$ cat config.mk
export PLATFORM = asap7
export DESIGN_NAME = stopwatch_ctrl_flat
export DESIGN_NICKNAME = d
export VERILOG_FILES = /design/src/rtl/stopwatch_pkg.sv /design/src/rtl/stopwatch_ctrl_if.sv /design/src/rtl/btn_debounce.sv /design/src/rtl/stopwatch_ctrl.sv /design/src/flat_wrapper.sv
export SDC_FILE = /design/constraint.sdc
export NUM_CORES = 1
export LEC_CHECK = 0
export ABC_AREA = 1
export BUFFER_PORTS_ARGS = -buffer_cell BUFx3_ASAP7_75t_R
export CAP_MARGIN = 10
export CORE_MARGIN = 1.5
export CORE_UTILIZATION = 40
export CORNER = TC
export CTS_BUF_LIST = BUFx4_ASAP7_75t_R BUFx8_ASAP7_75t_R
export DETAILED_ROUTE_END_ITERATION = 6
export PLACE_DENSITY = 0.6
export SKIP_CTS_REPAIR_TIMING = 1
export SYNTH_ARGS = -nofsm -noshare
export SYNTH_HDL_FRONTEND = slang
export SYNTH_SLANG_ARGS = --single-unit
$ cat constraint.sdc
# times in ps, capacitances in fF
create_clock -name clk -period 640 [get_ports clk]
set_clock_uncertainty 15 [all_clocks]
set_input_delay 64 -clock clk [delete_from_list [all_inputs] [get_ports clk]]
set_output_delay 64 -clock clk [all_outputs]
set_load 10 [all_outputs]
$ cat src/rtl/stopwatch_pkg.sv
// Shared definitions for the stopwatch controller and the BCD counter it drives.
package stopwatch_pkg;

    typedef enum logic [1:0] {
        RUN    = 2'b00,
        PAUSE  = 2'b01,
        ADJUST = 2'b10
    } state_e;

    // Adjust field select as seen on adj_sel
    localparam logic SEL_MIN = 1'b0;
    localparam logic SEL_SEC = 1'b1;

    // Counter width for a divisor, never narrower than one bit
    function automatic int unsigned cnt_width(input int unsigned n);
        return (n > 1) ? $clog2(n) : 1;
    endfunction

endpackage

$ cat src/rtl/stopwatch_ctrl_if.sv
// Board-input / counter-enable bundle between the controller and its surroundings.
interface stopwatch_ctrl_if;
    import stopwatch_pkg::*;

    logic   btn_rst;
    logic   btn_pause;
    logic   sw_adj;
    logic   sw_sel;
    logic   clear;
    logic   tick_en;
    logic   adj_en;
    logic   adj_sel;
    state_e mode;
    logic   blink;

    // Board and counter side
    modport master (
        output btn_rst, btn_pause, sw_adj, sw_sel,
        input  clear, tick_en, adj_en, adj_sel, mode, blink
    );

    // Controller side
    modport slave (
        input  btn_rst, btn_pause, sw_adj, sw_sel,
        output clear, tick_en, adj_en, adj_sel, mode, blink
    );

endinterface

$ cat src/rtl/btn_debounce.sv
// Two-flop synchronizer followed by a stability-count debouncer for one raw input.
module btn_debounce
    import stopwatch_pkg::*;
#(
    parameter int unsigned DB_CYCLES = 1_000_000
) (
    input  logic clk,
    input  logic reset,
    input  logic raw,
    output logic level
);

    localparam int unsigned CW = cnt_width(DB_CYCLES);
    localparam logic [CW-1:0] CNT_LAST = CW'(DB_CYCLES - 1);

    logic [1:0]    sync_q;
    logic          level_q;
    logic [CW-1:0] cnt_q;

    // Accept a new level only after it has differed for DB_CYCLES straight cycles
    always_ff @(posedge clk or negedge reset) begin
        if (!reset) begin
            sync_q  <= 2'b00;
            level_q <= 1'b0;
            cnt_q   <= '0;
        end else begin
            sync_q <= {sync_q[0], raw};
            if (sync_q[1] != level_q) begin
                if (cnt_q == CNT_LAST) begin
                    level_q <= sync_q[1];
                    cnt_q   <= '0;
                end else begin
                    cnt_q <= cnt_q + 1'b1;
                end
            end else begin
                cnt_q <= '0;
            end
        end
    end

    assign level = level_q;

endmodule

$ cat src/rtl/stopwatch_ctrl.sv
// RUN/PAUSE/ADJUST sequencer producing single-cycle enables for the stopwatch counter.
module stopwatch_ctrl
    import stopwatch_pkg::*;
#(
    parameter int unsigned TICK_DIV  = 100_000_000,
    parameter int unsigned ADJ_DIV   = 50_000_000,
    parameter int unsigned BLINK_DIV = 25_000_000,
    parameter int unsigned DB_CYCLES = 1_000_000
) (
    input logic             clk,
    input logic             reset,
    stopwatch_ctrl_if.slave bus
);

    localparam int unsigned TW = cnt_width(TICK_DIV);
    localparam int unsigned AW = cnt_width(ADJ_DIV);
    localparam int unsigned BW = cnt_width(BLINK_DIV);
    localparam logic [TW-1:0] TICK_LAST  = TW'(TICK_DIV - 1);
    localparam logic [AW-1:0] ADJ_LAST   = AW'(ADJ_DIV - 1);
    localparam logic [BW-1:0] BLINK_LAST = BW'(BLINK_DIV - 1);

    logic db_rst, db_pause, db_adj, db_sel;
    logic rst_prev_q, pause_prev_q;
    logic rst_press, pause_press;

    state_e        state_q;
    logic [TW-1:0] tick_div_q;
    logic [AW-1:0] adj_div_q;
    logic [BW-1:0] blink_div_q;
    logic          clear_q, tick_en_q, adj_en_q, adj_sel_q, blink_q;

    btn_debounce #(.DB_CYCLES(DB_CYCLES)) u_db_rst (
        .clk(clk), .reset(reset), .raw(bus.btn_rst), .level(db_rst)
    );
    btn_debounce #(.DB_CYCLES(DB_CYCLES)) u_db_pause (
        .clk(clk), .reset(reset), .raw(bus.btn_pause), .level(db_pause)
    );
    btn_debounce #(.DB_CYCLES(DB_CYCLES)) u_db_adj (
        .clk(clk), .reset(reset), .raw(bus.sw_adj), .level(db_adj)
    );
    btn_debounce #(.DB_CYCLES(DB_CYCLES)) u_db_sel (
        .clk(clk), .reset(reset), .raw(bus.sw_sel), .level(db_sel)
    );

    // Previous debounced button levels for rising-edge press detection
    always_ff @(posedge clk or negedge reset) begin
        if (!reset) begin
            rst_prev_q   <= 1'b0;
            pause_prev_q <= 1'b0;
        end else begin
            rst_prev_q   <= db_rst;
            pause_prev_q <= db_pause;
        end
    end

    assign rst_press   = db_rst & ~rst_prev_q;
    assign pause_press = db_pause & ~pause_prev_q;

    // State machine, dividers and registered outputs; clear beats sw_adj beats btn_pause
    always_ff @(posedge clk or negedge reset) begin
        if (!reset) begin
            state_q     <= PAUSE;
            tick_div_q  <= '0;
            adj_div_q   <= '0;
            blink_div_q <= '0;
            clear_q     <= 1'b0;
            tick_en_q   <= 1'b0;
            adj_en_q    <= 1'b0;
            adj_sel_q   <= SEL_MIN;
            blink_q     <= 1'b0;
        end else begin
            clear_q   <= rst_press;
            tick_en_q <= 1'b0;
            adj_en_q  <= 1'b0;
            adj_sel_q <= db_sel;
            if (rst_press) begin
                tick_div_q <= '0;
                adj_div_q  <= '0;
            end
            case (state_q)
                RUN, PAUSE: begin
                    if (db_adj) begin
                        // Entry wins over a coincident pause press, which is dropped
                        state_q     <= ADJUST;
                        tick_div_q  <= '0;
                        adj_div_q   <= '0;
                        blink_div_q <= '0;
                        blink_q     <= 1'b0;
                    end else begin
                        // PAUSE leaves the tick divider alone to keep the partial second
                        if (state_q == RUN && !rst_press) begin
                            if (tick_div_q == TICK_LAST) begin
                                tick_en_q  <= 1'b1;
                                tick_div_q <= '0;
                            end else begin
                                tick_div_q <= tick_div_q + 1'b1;
                            end
                        end
                        if (pause_press) begin
                            state_q <= (state_q == RUN) ? PAUSE : RUN;
                        end
                    end
                end
                ADJUST: begin
                    if (!db_adj) begin
                        state_q     <= PAUSE;
                        blink_q     <= 1'b0;
                        blink_div_q <= '0;
                    end else begin
                        if (!rst_press) begin
                            if (adj_div_q == ADJ_LAST) begin
                                adj_en_q  <= 1'b1;
                                adj_div_q <= '0;
                            end else begin
                                adj_div_q <= adj_div_q + 1'b1;
                            end
                        end
                        if (blink_div_q == BLINK_LAST) begin
                            blink_q     <= ~blink_q;
                            blink_div_q <= '0;
                        end else begin
                            blink_div_q <= blink_div_q + 1'b1;
                        end
                    end
                end
                default: state_q <= PAUSE;
            endcase
        end
    end

    assign bus.clear   = clear_q;
    assign bus.tick_en = tick_en_q;
    assign bus.adj_en  = adj_en_q;
    assign bus.adj_sel = adj_sel_q;
    assign bus.mode    = state_q;
    assign bus.blink   = blink_q;

endmodule

$ cat src/flat_wrapper.sv
// flat-port wrapper written by rule: the top's interface ports become plain ports
module stopwatch_ctrl_flat import stopwatch_pkg::*;
#(
    parameter int unsigned TICK_DIV  = 100_000_000,
    parameter int unsigned ADJ_DIV   = 50_000_000,
    parameter int unsigned BLINK_DIV = 25_000_000,
    parameter int unsigned DB_CYCLES = 1_000_000
)
  (clk, reset, bus_btn_rst, bus_btn_pause, bus_sw_adj, bus_sw_sel, bus_clear, bus_tick_en, bus_adj_en, bus_adj_sel, bus_mode, bus_blink);
  stopwatch_ctrl_if bus_i ();
  input logic clk;
  input logic reset;
  input wire logic [$bits(bus_i.btn_rst)-1:0] bus_btn_rst;
  input wire logic [$bits(bus_i.btn_pause)-1:0] bus_btn_pause;
  input wire logic [$bits(bus_i.sw_adj)-1:0] bus_sw_adj;
  input wire logic [$bits(bus_i.sw_sel)-1:0] bus_sw_sel;
  output wire logic [$bits(bus_i.clear)-1:0] bus_clear;
  output wire logic [$bits(bus_i.tick_en)-1:0] bus_tick_en;
  output wire logic [$bits(bus_i.adj_en)-1:0] bus_adj_en;
  output wire logic [$bits(bus_i.adj_sel)-1:0] bus_adj_sel;
  output wire logic [$bits(bus_i.mode)-1:0] bus_mode;
  output wire logic [$bits(bus_i.blink)-1:0] bus_blink;
  assign bus_i.btn_rst = bus_btn_rst;
  assign bus_i.btn_pause = bus_btn_pause;
  assign bus_i.sw_adj = bus_sw_adj;
  assign bus_i.sw_sel = bus_sw_sel;
  assign bus_clear = bus_i.clear;
  assign bus_tick_en = bus_i.tick_en;
  assign bus_adj_en = bus_i.adj_en;
  assign bus_adj_sel = bus_i.adj_sel;
  assign bus_mode = bus_i.mode;
  assign bus_blink = bus_i.blink;
  stopwatch_ctrl #(.TICK_DIV(TICK_DIV), .ADJ_DIV(ADJ_DIV), .BLINK_DIV(BLINK_DIV), .DB_CYCLES(DB_CYCLES)) u_core (.clk(clk), .reset(reset), .bus(bus_i));
endmodule
; ---- After elaboration in Yosys (flattened, before gate mapping)
; Cells that the tools add are included.
[totals]
in_bits = 6
reg_bits = 179
[op_classes]
eq_ne = 17
muxes = 40
bitwise_logic = 5
add_sub_neg = 7
reduce_logical = 12
[ops]
columns = operator, count
row1 = 20-bit two-way mux, 8
row2 = 27-bit two-way mux, 5
row3 = 26-bit two-way mux, 5
row4 = 20-bit by 1-bit adder with 20-bit output (second input constant), 4
row5 = 20-bit == test (second input constant), 4
row6 = 25-bit two-way mux, 3
row7 = 26-bit case mux with 2 select lines, 1
row8 = 25-bit case mux with 2 select lines, 1
row9 = 27-bit by 1-bit adder with 27-bit output (second input constant), 1
row10 = 27-bit == test (second input constant), 1
row11 = 26-bit by 1-bit adder with 26-bit output (second input constant), 1
row12 = 26-bit == test (second input constant), 1
row13 = 25-bit by 1-bit adder with 25-bit output (second input constant), 1
row14 = 25-bit == test (second input constant), 1
row15 = 1-bit two-way mux, 12
row16 = 2-bit AND reduction, 6
row17 = 2-bit two-way mux, 3
row18 = 3-bit by 2-bit != test with 1-bit output (second input constant), 2
row19 = 1-bit != test, 4
row20 = 2-bit != test (second input constant), 2
row21 = 2-bit case mux with 2 select lines, 1
row22 = 1-bit NOT, 3
row23 = 3-bit AND reduction, 1
row24 = 1-bit AND, 2
row25 = 8 further kinds, 8

; ---- Depth between registers and ports, before layout
; Gate-level depths: netlist of the first run.
[depth]
ltp_word = 7
depth_mapped = 10
ltp_nobuf = 9

; ---- By module
; A second synthesis of the first run with hierarchy kept.
[hier_totals]
hier_cells = 1238
hier_area_um2 = 168.209
[modules_own_cells]
columns = module, cells_each, area_each_um2, n_inst
row1 = stopwatch_ctrl, 650, 85.803, 1
row2 = btn_debounce, 147, 20.602, 4

; ---- Worst setup path before layout of the first run
; Ideal clock, no wire load.
[synth_path]
kind = register to register
start = register u_core.state_q[0] (netlist: u_core.bus.mode[0])
end = register u_core.adj_div_q[0]
arrival_time_ps = 278.0
required_ps = 598.1
path_stages_with_launch = 7
slack_ps = 320.1
setup_ps = 26.9
cell_sequence = DFFASRHQNx1 INVx1 AO21x1 AND2x2 BUFx2 NOR2x1 AOI21x1
[synth_between]
elab_chain_len = 3
word_cells_on_any_way = 5
cone_classes = eq/ne: 2 / mux: 1 / reduce/logical: 2
[synth_rtl]
columns = item, line_no
row1 = "start, declared", stopwatch_ctrl.sv:26  ; state_e state_q;
row2 = "start signal, assigned", stopwatch_ctrl.sv:100  ; state_q <= (state_q == RUN) ? PAUSE : RUN;
row3 = 2-bit by 1-bit == test with 1-bit output or 2-bit zero test (tied branches), stopwatch_ctrl.sv:80  ; case (state_q)
row4 = 2-bit OR reduction, stopwatch_ctrl.sv:80
row5 = 26-bit case mux with 2 select lines (*), stopwatch_ctrl.sv:80
row6 = "end signal, assigned", stopwatch_ctrl.sv:115  ; adj_div_q <= adj_div_q + 1'b1;
row7 = "end, declared", stopwatch_ctrl.sv:28  ; logic [AW-1:0] adj_div_q;
; Mark *: on every way between the ends. The rest lies on a longest branch, timed or not.
; A chain may end at the register's enable or synchronous reset.

; ---- Worst setup path in the final report of the first run
[layout_path]
start = register u_core.state_q[1] (netlist: u_core.bus.mode[1])
end = register u_core.tick_div_q[4]
[layout_between]
elab_chain_len = 5
word_cells_on_any_way = 7
cone_classes = eq/ne: 1 / mux: 3 / reduce/logical: 3
[layout_rtl]
columns = item, line_no
row1 = 2-bit zero test, "stopwatch_ctrl.sv:80, stopwatch_ctrl.sv:91"
row2 = 1-bit logical AND, stopwatch_ctrl.sv:91  ; if (state_q == RUN && !rst_press) begin
row3 = 27-bit two-way mux, stopwatch_ctrl.sv:91
row4 = 27-bit two-way mux, stopwatch_ctrl.sv:82  ; if (db_adj) begin
row5 = 27-bit two-way mux (*), stopwatch_ctrl.sv:80
row6 = "end signal, assigned", stopwatch_ctrl.sv:96  ; tick_div_q <= tick_div_q + 1'b1;
row7 = "end, declared", stopwatch_ctrl.sv:27  ; logic [TW-1:0] tick_div_q;
; Marks and branches as above.

==> flow_summary.yaml, run 1 <==
logic_synthesis:
  synth_top_flop_cell: "DFFASRHQNx1_ASAP7_75t_R"
  ys_top_cells_by_area: "DFFASRHQNx1_ASAP7_75t_R 42%, NAND2x1_ASAP7_75t_R 8.6%, NOR2x1_ASAP7_75t_R 7.6%"
  ys_types: 36
  syn_area_um2: 160
  yosysWarningCount: 1
  ys_async_sr_fraction: 1.00
  synth_most_common_cell: "INVx1_ASAP7_75t_R"
  synthDominantAreaCellType: "DFFASRHQNx1_ASAP7_75t_R"
  ffs_latches_synth: 179
  yosys-top-cells-count: "185 x INVx1_ASAP7_75t_R, 179 x DFFASRHQNx1_ASAP7_75t_R, 157 x NAND2x1_ASAP7_75t_R, 138 x NOR2x1_ASAP7_75t_R, 83 x AND3x1_ASAP7_75t_R"
  synth_top_area_share: 0.425
  syn-mean-instance-area_um2: 0.135
  yosysSeqAreaShare: 0.425
  syn-instance-count: 1186
sta:
  worst-slew-pin-transition_ps: 245
  setup_repair_after_global_routing_missed_its_margin: "false"
  fin_ws_ps: 266
  timing.final.hold_violations: 0
  final_worst_path_period_need_ps: 374
  setup_viol_count_final: 0
  finalMaxSlewViolations: 0
  layout_worst_path_cycle_share: 0.584
  timing.setup.tns_ps: 0
  slew_headroom: 0.234
  fmax_ghz: 2.68
power:
  pwr_density_cell_nw_per_um2: 2580
  cellInternalPower_uw: 297
  share_seq_of_total_power: 0.412
  total_leakage_power_nw: 127
  vdd_drop_max_uv: 1250
  switchingPower_uw: 164
  relative_contribution_of_the_clock_network_to_total_power: 0.533
  power_switching_share: 0.356
  combPwrFrac: 0.055
critical_path:
  timing.critical_path.fanout_max: 12
  timing.rr.end: "u_core.tick_div_q[4]"
  timing.critical_path.arrival_ps: 420
  critical_path.reg2reg.startpoint: "u_core.bus.mode[1]"
  timing.critical_path.to: "u_core.tick_div_q[4]"
  critPathLaunch: "u_core.bus.mode[1]"
  slowest_stage: "DFFASRHQNx1_ASAP7_75t_R"
  worstSetupPathType: "reg -> reg"
  crit_path_cell_chain: "AND2x2 > INVx2 > NOR2x1 > INVx1 > OR3x1 > OAI21x1"
  timing.critical_path.from_type: "flip-flop"
  reg2regPathDepth: 6
  cpPeakStageDelay_ps: 96
  crit_path_end_kind: "flip-flop"
  setup.reg_to_reg.worst_slack_ps: 266
  required_time_of_the_critical_path_ps: 687
grt:
  grt_first_pass_wirelength_mm: 4.44
  global_route.overflow_total: 0
  grt_start_max_net_pins: 93
  grtUsageTotal: 0.0625
  grt_pass1_vias: 9319
placed_design:
  pre_cts_slack_ps: 271
  place.detailed.hpwl_mm: 1.95
  gp_congestion: 0.559
  buffer_ports.inserted: 12
die:
  die_x_um: 23.0
  num_rows: 73
  core_box_area_um2: 393
  die_h_um: 23.0
  floorplan.die_area_um2: 528
  floorplan.io_pins: 13
  initial_utilization: 0.407
routing:
  wire_per_inst_um: 1.72
  drtAntennaViolNets: 0
  route.detailed.vias_per_inst: 6.57
  drtIter0Drc: 233
  detail_route.wirelength_mm: 2.68
  remaining_drc_errors: 0
  num_vias: 10200
  detailedRoute.firstPassIterationCount: 4
finish:
  multiInputGateArea_um2: 81.8
  register_area_um2: 67.9
  final_net_count: 1402
  filler_cell_count_in_the_final_layout: 2015
  layout-drive-gt1-share: 0.167
  area.growth.synth_to_final_pct: 11.7
  antenna-diode-count: 0
flow_run:
  max-cap-violations: 0
clocking:
  clockBufferDepth: 2
  clock_latency_on_the_worst_skew_pair_ps: 84
  clkSlewWorstSetupHoldPaths_ps: 21
  clock_tree.root_cell: "BUFx4_ASAP7_75t_R"
  ctsHtreeMaxLevel: 4
  cts_made_buffers: 17
  tritoncts: "built"
  clkSinkCount: 179
hold_path:
  holdCritPathClass: "in -> async"
status:
  status: "finished clean"
[how the worst min path moves through the flow]
stage / startpoint / endpoint / slack, ps
after floorplan: reset / u_core.bus.mode[0] / 22
after global placement: u_core.u_db_sel.sync_q[0] / u_core.u_db_sel.sync_q[1] / 32
after detailed placement: u_core.u_db_sel.sync_q[0] / u_core.u_db_sel.sync_q[1] / 33
after CTS: bus_sw_sel / u_core.u_db_sel.sync_q[0] / -43
after global routing: reset / u_core.u_db_sel.cnt_q[10] / 2
final: reset / u_core.u_db_sel.cnt_q[10] / 7
[registers in the layout, summed over array words and instances (netlist names), 2 cells and up]
name	cells
u_core.u_db_pause.cnt_q	20
u_core.u_db_rst.cnt_q	20
u_core.u_db_adj.sync_q	2
u_core.u_db_rst.sync_q	2
u_core.tick_div_q	27
u_core.u_db_sel.sync_q	2
u_core.blink_div_q	25
u_core.u_db_sel.cnt_q	20
u_core.adj_div_q	26
u_core.u_db_adj.cnt_q	20
u_core.bus.mode	2
u_core.u_db_pause.sync_q	2
[power groups by stage]
stage                     Sequential (mW)  Combinational, mW  Clock (mW)
after global placement              0.196             0.0240           0
after global routing                0.190             0.0278       0.262
after floorplan                     0.195             0.0156           0
final                               0.190             0.0255       0.245
after CTS                           0.190             0.0240       0.251
after detailed placement            0.196             0.0240           0
[layout make-up]
| cell class | instances | share of cell area |
|---|---|---|
| clock buffer | 17 | 0.0163 |
| clock inverter | 15 | 0.0153 |
| inverter | 193 | 0.0483 |
| multi-input combinational | 796 | 0.458 |
| sequential | 179 | 0.380 |
| tap | 146 | 0.0239 |
| tie | 179 | 0.0439 |
| timing repair buffer | 30 | 0.0140 |
[kinds of logic (layout without fill, tap and decap cells)]
kind of cell	after synthesis	in the layout	share of synthesized area
compound gates	193	193	0.136
xor+xnor	42	42	0.0422
buf+inv	210	255	0.0629
flops	179	179	0.425
other cells	1	179	0.000274
simple gates	561	561	0.334
[through the flow]
step           area (um2)  power [mW]  instances  hold slack, ps   util
5_1_grt               178       0.479       1555            1.79  0.454
6_report              178       0.461       1555            7.00  0.454
2_1_floorplan         168       0.211       1364            22.3      -
4_1_cts               177       0.465       1540           -43.3  0.452
3_5_place_dp          172       0.220       1508            33.2  0.437
3_3_place_gp          172       0.220       1508            32.0  0.437
[metal layers]
metal  GRT usage  routed length [um]  up-vias
M1             -                   -     4037
M2         0.151                1150     5884
M3         0.127                1350      271
M4        0.0126                 135       29
M5        0.0143                  39        0
M6             0                   0        0
M7             0                   0        -
[placed cells by master (no fill, tap or decap), types with 3 or more instances in the layout]
cell                      netlist  final
OR3x1_ASAP7_75t_R              17     17
DFFASRHQNx1_ASAP7_75t_R       179    179
AO22x2_ASAP7_75t_R             12     12
AND3x1_ASAP7_75t_R             83     83
AOI22x1_ASAP7_75t_R             3      3
AND2x2_ASAP7_75t_R             72     72
NOR2x2_ASAP7_75t_R              7      7
AND4x1_ASAP7_75t_R             26     26
INVx2_ASAP7_75t_R               6      7
OR2x2_ASAP7_75t_R               8      8
BUFx3_ASAP7_75t_R               5     13
CKINVDCx6p67_ASAP7_75t_R        0      3
OAI21x1_ASAP7_75t_R            59     59
NAND3x1_ASAP7_75t_R            26     26
OAI22x1_ASAP7_75t_R             6      6
INVx4_ASAP7_75t_R               2      4
INVx1_ASAP7_75t_R             185    185
AOI21x1_ASAP7_75t_R            45     45
BUFx8_ASAP7_75t_R               0     16
AO32x1_ASAP7_75t_R              3      3
OR4x1_ASAP7_75t_R               9      9
OA21x2_ASAP7_75t_R             19     19
AO21x1_ASAP7_75t_R             40     40
XOR2x2_ASAP7_75t_R             40     40
NOR3x1_ASAP7_75t_R             11     11
NOR2x1_ASAP7_75t_R            138    138
TIEHIx1_ASAP7_75t_R             1    179
NAND2x1_ASAP7_75t_R           157    157
AO22x1_ASAP7_75t_R              5      5
BUFx2_ASAP7_75t_R              10     15
[critical path: cells and delay by family (launching register included)]
| kind | cells | cell delay, ps |
|---|---|---|
| and+or+nand+nor | 3 | 153 |
| DFF | 1 | 96 |
| AOI/OAI and AO/OA | 1 | 9 |
| buffers and inverters | 2 | 76 |
Note: power is estimated with default switching activity, not from simulation.
==> inputs of run 2 (changes only) <==
==> constraint.sdc (replaced) <==
# times in ps, capacitances in fF
create_clock -name clk -period 380 [get_ports clk]
set_clock_uncertainty 15 [all_clocks]
set_input_delay 38 -clock clk [delete_from_list [all_inputs] [get_ports clk]]
set_output_delay 38 -clock clk [all_outputs]
set_load 10 [all_outputs]
==> run 2 against run 1 <==
Final area rose by 0.51%. First-iteration DRC count decreased by 31%. Global-route usage is 0.12 points higher. Critical endpoint is now u_core.adj_div_q[13]. Non-clock buffer count is 21 higher. Worst hold slack gained 3.5 ps. Via count increased by 0.79%.
==> flow_summary.yaml, run 2 (synthesized netlist as in run 1, its figures left out) <==
sta:
  setup_repair_after_global_routing_missed_its_margin: "false"
  fmax_ghz: 2.99
  worst-slew-pin-transition_ps: 117
  fin_ws_ps: 45.7
  timing.setup.tns_ps: 0
  timing.final.hold_violations: 0
  setup_viol_count_final: 0
  slew_headroom: 0.634
  layout_worst_path_cycle_share: 0.880
  final_worst_path_period_need_ps: 334
  finalMaxSlewViolations: 0
finish:
  multiInputGateArea_um2: 81.8
  reg_top3: "u_core.tick_div_q (27), u_core.adj_div_q (26), u_core.blink_div_q (25)"
  max_ffs_per_register: 27
  registers.top_by_ff_count: "u_core.tick_div_q"
  post-route-util: 0.457
  layout_commonest_cell: "INVx1_ASAP7_75t_R"
  final_net_count: 1423
  layout-drive-gt1-share: 0.179
  area.growth.synth_to_final_pct: 12.3
  antenna-diode-count: 0
  final_cells: 1575
  filler_cell_count_in_the_final_layout: 2121
  register_area_um2: 67.9
  final_cell_mix: "185 x INVx1_ASAP7_75t_R, 179 x DFFASRHQNx1_ASAP7_75t_R, 179 x TIEHIx1_ASAP7_75t_R"
critical_path:
  timing.critical_path.arrival_ps: 381
  timing.critical_path.from_type: "flip-flop"
  worstSetupPathType: "reg -> reg"
  crit_path_end_kind: "flip-flop"
  required_time_of_the_critical_path_ps: 427
  timing.critical_path.fanout_max: 14
grt:
  grt_first_pass_wirelength_mm: 4.53
  global_route.overflow_total: 0
  grtUsageTotal: 0.0637
  grt_start_max_net_pins: 56
  grt_pass1_vias: 9545
hold_path:
  holdCritPathClass: "in -> async"
placed_design:
  pre_cts_slack_ps: 42.2
  gp_congestion: 0.553
  dp_cells: 1519
  place.detailed.hpwl_mm: 1.99
  buffer_ports.inserted: 12
flow_run:
  max-cap-violations: 0
routing:
  drt-m2-wl_mm: 1.17
  m4RoutedLength_um: 150
  remaining_drc_errors: 0
  drtAntennaViolNets: 0
  wire_per_inst_um: 1.73
  drtIter0Drc: 161
  num_vias: 10300
  detail_route.wirelength_mm: 2.72
  route.detailed.vias_per_inst: 6.54
  detailedRoute.firstPassIterationCount: 4
  m3_wire_len_mm: 1.36
status:
  status: "finished clean"
die:
  floorplan.die_area_um2: 528
  die_x_um: 23.0
  initial_utilization: 0.407
  die_h_um: 23.0
  floorplan.io_pins: 13
  num_rows: 73
  core_box_area_um2: 393
clocking:
  clock_tree.root_cell: "BUFx4_ASAP7_75t_R"
  clkSinkCount: 179
  ctsHtreeMaxLevel: 4
  clockBufferDepth: 2
  clock_latency_on_the_worst_skew_pair_ps: 85
  clkSlewWorstSetupHoldPaths_ps: 19
  tritoncts: "built"
  cts_made_buffers: 17
power:
  cellInternalPower_uw: 495
  pwr_density_cell_nw_per_um2: 4190
  share_seq_of_total_power: 0.425
  total_leakage_power_nw: 130
  relative_contribution_of_the_clock_network_to_total_power: 0.514
  combPwrFrac: 0.061
  switchingPower_uw: 258
  vdd_drop_max_uv: 2270
  power_switching_share: 0.343
  totalPowerFinal_uw: 752
==> run 2: changes by cell type in the layout (fill, tap and decap cells not counted), sizes merged <==
| cell | change |
|---|---|
| BUF | +21 |
| CKINVDC | -3 |
| INV | +2 |
==> run 2: layout make-up <==
type | instances | area share
Tie cell | 179 | 0.0436
Sequential cell | 179 | 0.378
Clock buffer | 17 | 0.0162
Multi-Input combinational cell | 796 | 0.456
Inverter | 193 | 0.0480
Timing Repair Buffer | 51 | 0.0245
Clock inverter | 14 | 0.00959
Tap cell | 146 | 0.0237
==> run 2: metal layers <==
metal | vias up | global-route usage | part of all wire
M1 | 4078 | - | -
M2 | 5873 | 0.152 | 0.43
M3 | 310 | 0.128 | 0.50
M4 | 39 | 0.0141 | 0.055
M5 | 2 | 0.0160 | 0.015
M6 | 0 | 0 | 0
M7 | - | 0 | 0
==> run 2: path summary, 6_finish.rpt <==
path                                           start                        end  slack [ps]  depth (start not counted)
max                              u_core.adj_div_q[0]       u_core.adj_div_q[13]          46                          9
min                                            reset         u_core.bus.mode[0]          11                          5
max reg2reg                      u_core.adj_div_q[0]       u_core.adj_div_q[13]          46                          9
min reg2reg                u_core.u_db_adj.sync_q[0]  u_core.u_db_adj.sync_q[1]          32                          1
max in group asynchronous                      reset        u_core.adj_div_q[9]         289                          5
min in group clk                          bus_sw_adj  u_core.u_db_adj.sync_q[0]          22                          6
==> run 2: critical path: stages, from the launching register on <==
cell	delay (ps)
DFFASRHQNx1_ASAP7_75t_R	80
NOR2x2_ASAP7_75t_R	28
NAND2x2_ASAP7_75t_R	25
NOR2x2_ASAP7_75t_R	24
NAND3x2_ASAP7_75t_R	26
INVx2_ASAP7_75t_R	9
AOI21x1_ASAP7_75t_R	28
BUFx3_ASAP7_75t_R	42
AOI21x1_ASAP7_75t_R	16
AOI21x1_ASAP7_75t_R	17
==> run 2: stage by stage <==
step | hold slack, ps | instance area (um2)
global placement | 27.1 | 173
detailed placement | 27.1 | 173
finish | 10.5 | 179
floorplan | -3.67 | 168
global route | 6.41 | 179
CTS | -69.6 | 177
==> run 2: power by group through the flow <==
stage          clock network [mW]  logic, mW  registers (mW)
2_1_floorplan                   0     0.0262           0.329
5_1_grt                     0.414     0.0503           0.320
3_3_place_gp                    0     0.0410           0.330
6_report                    0.386     0.0460           0.320
4_1_cts                     0.395     0.0412           0.320
3_5_place_dp                    0     0.0411           0.330
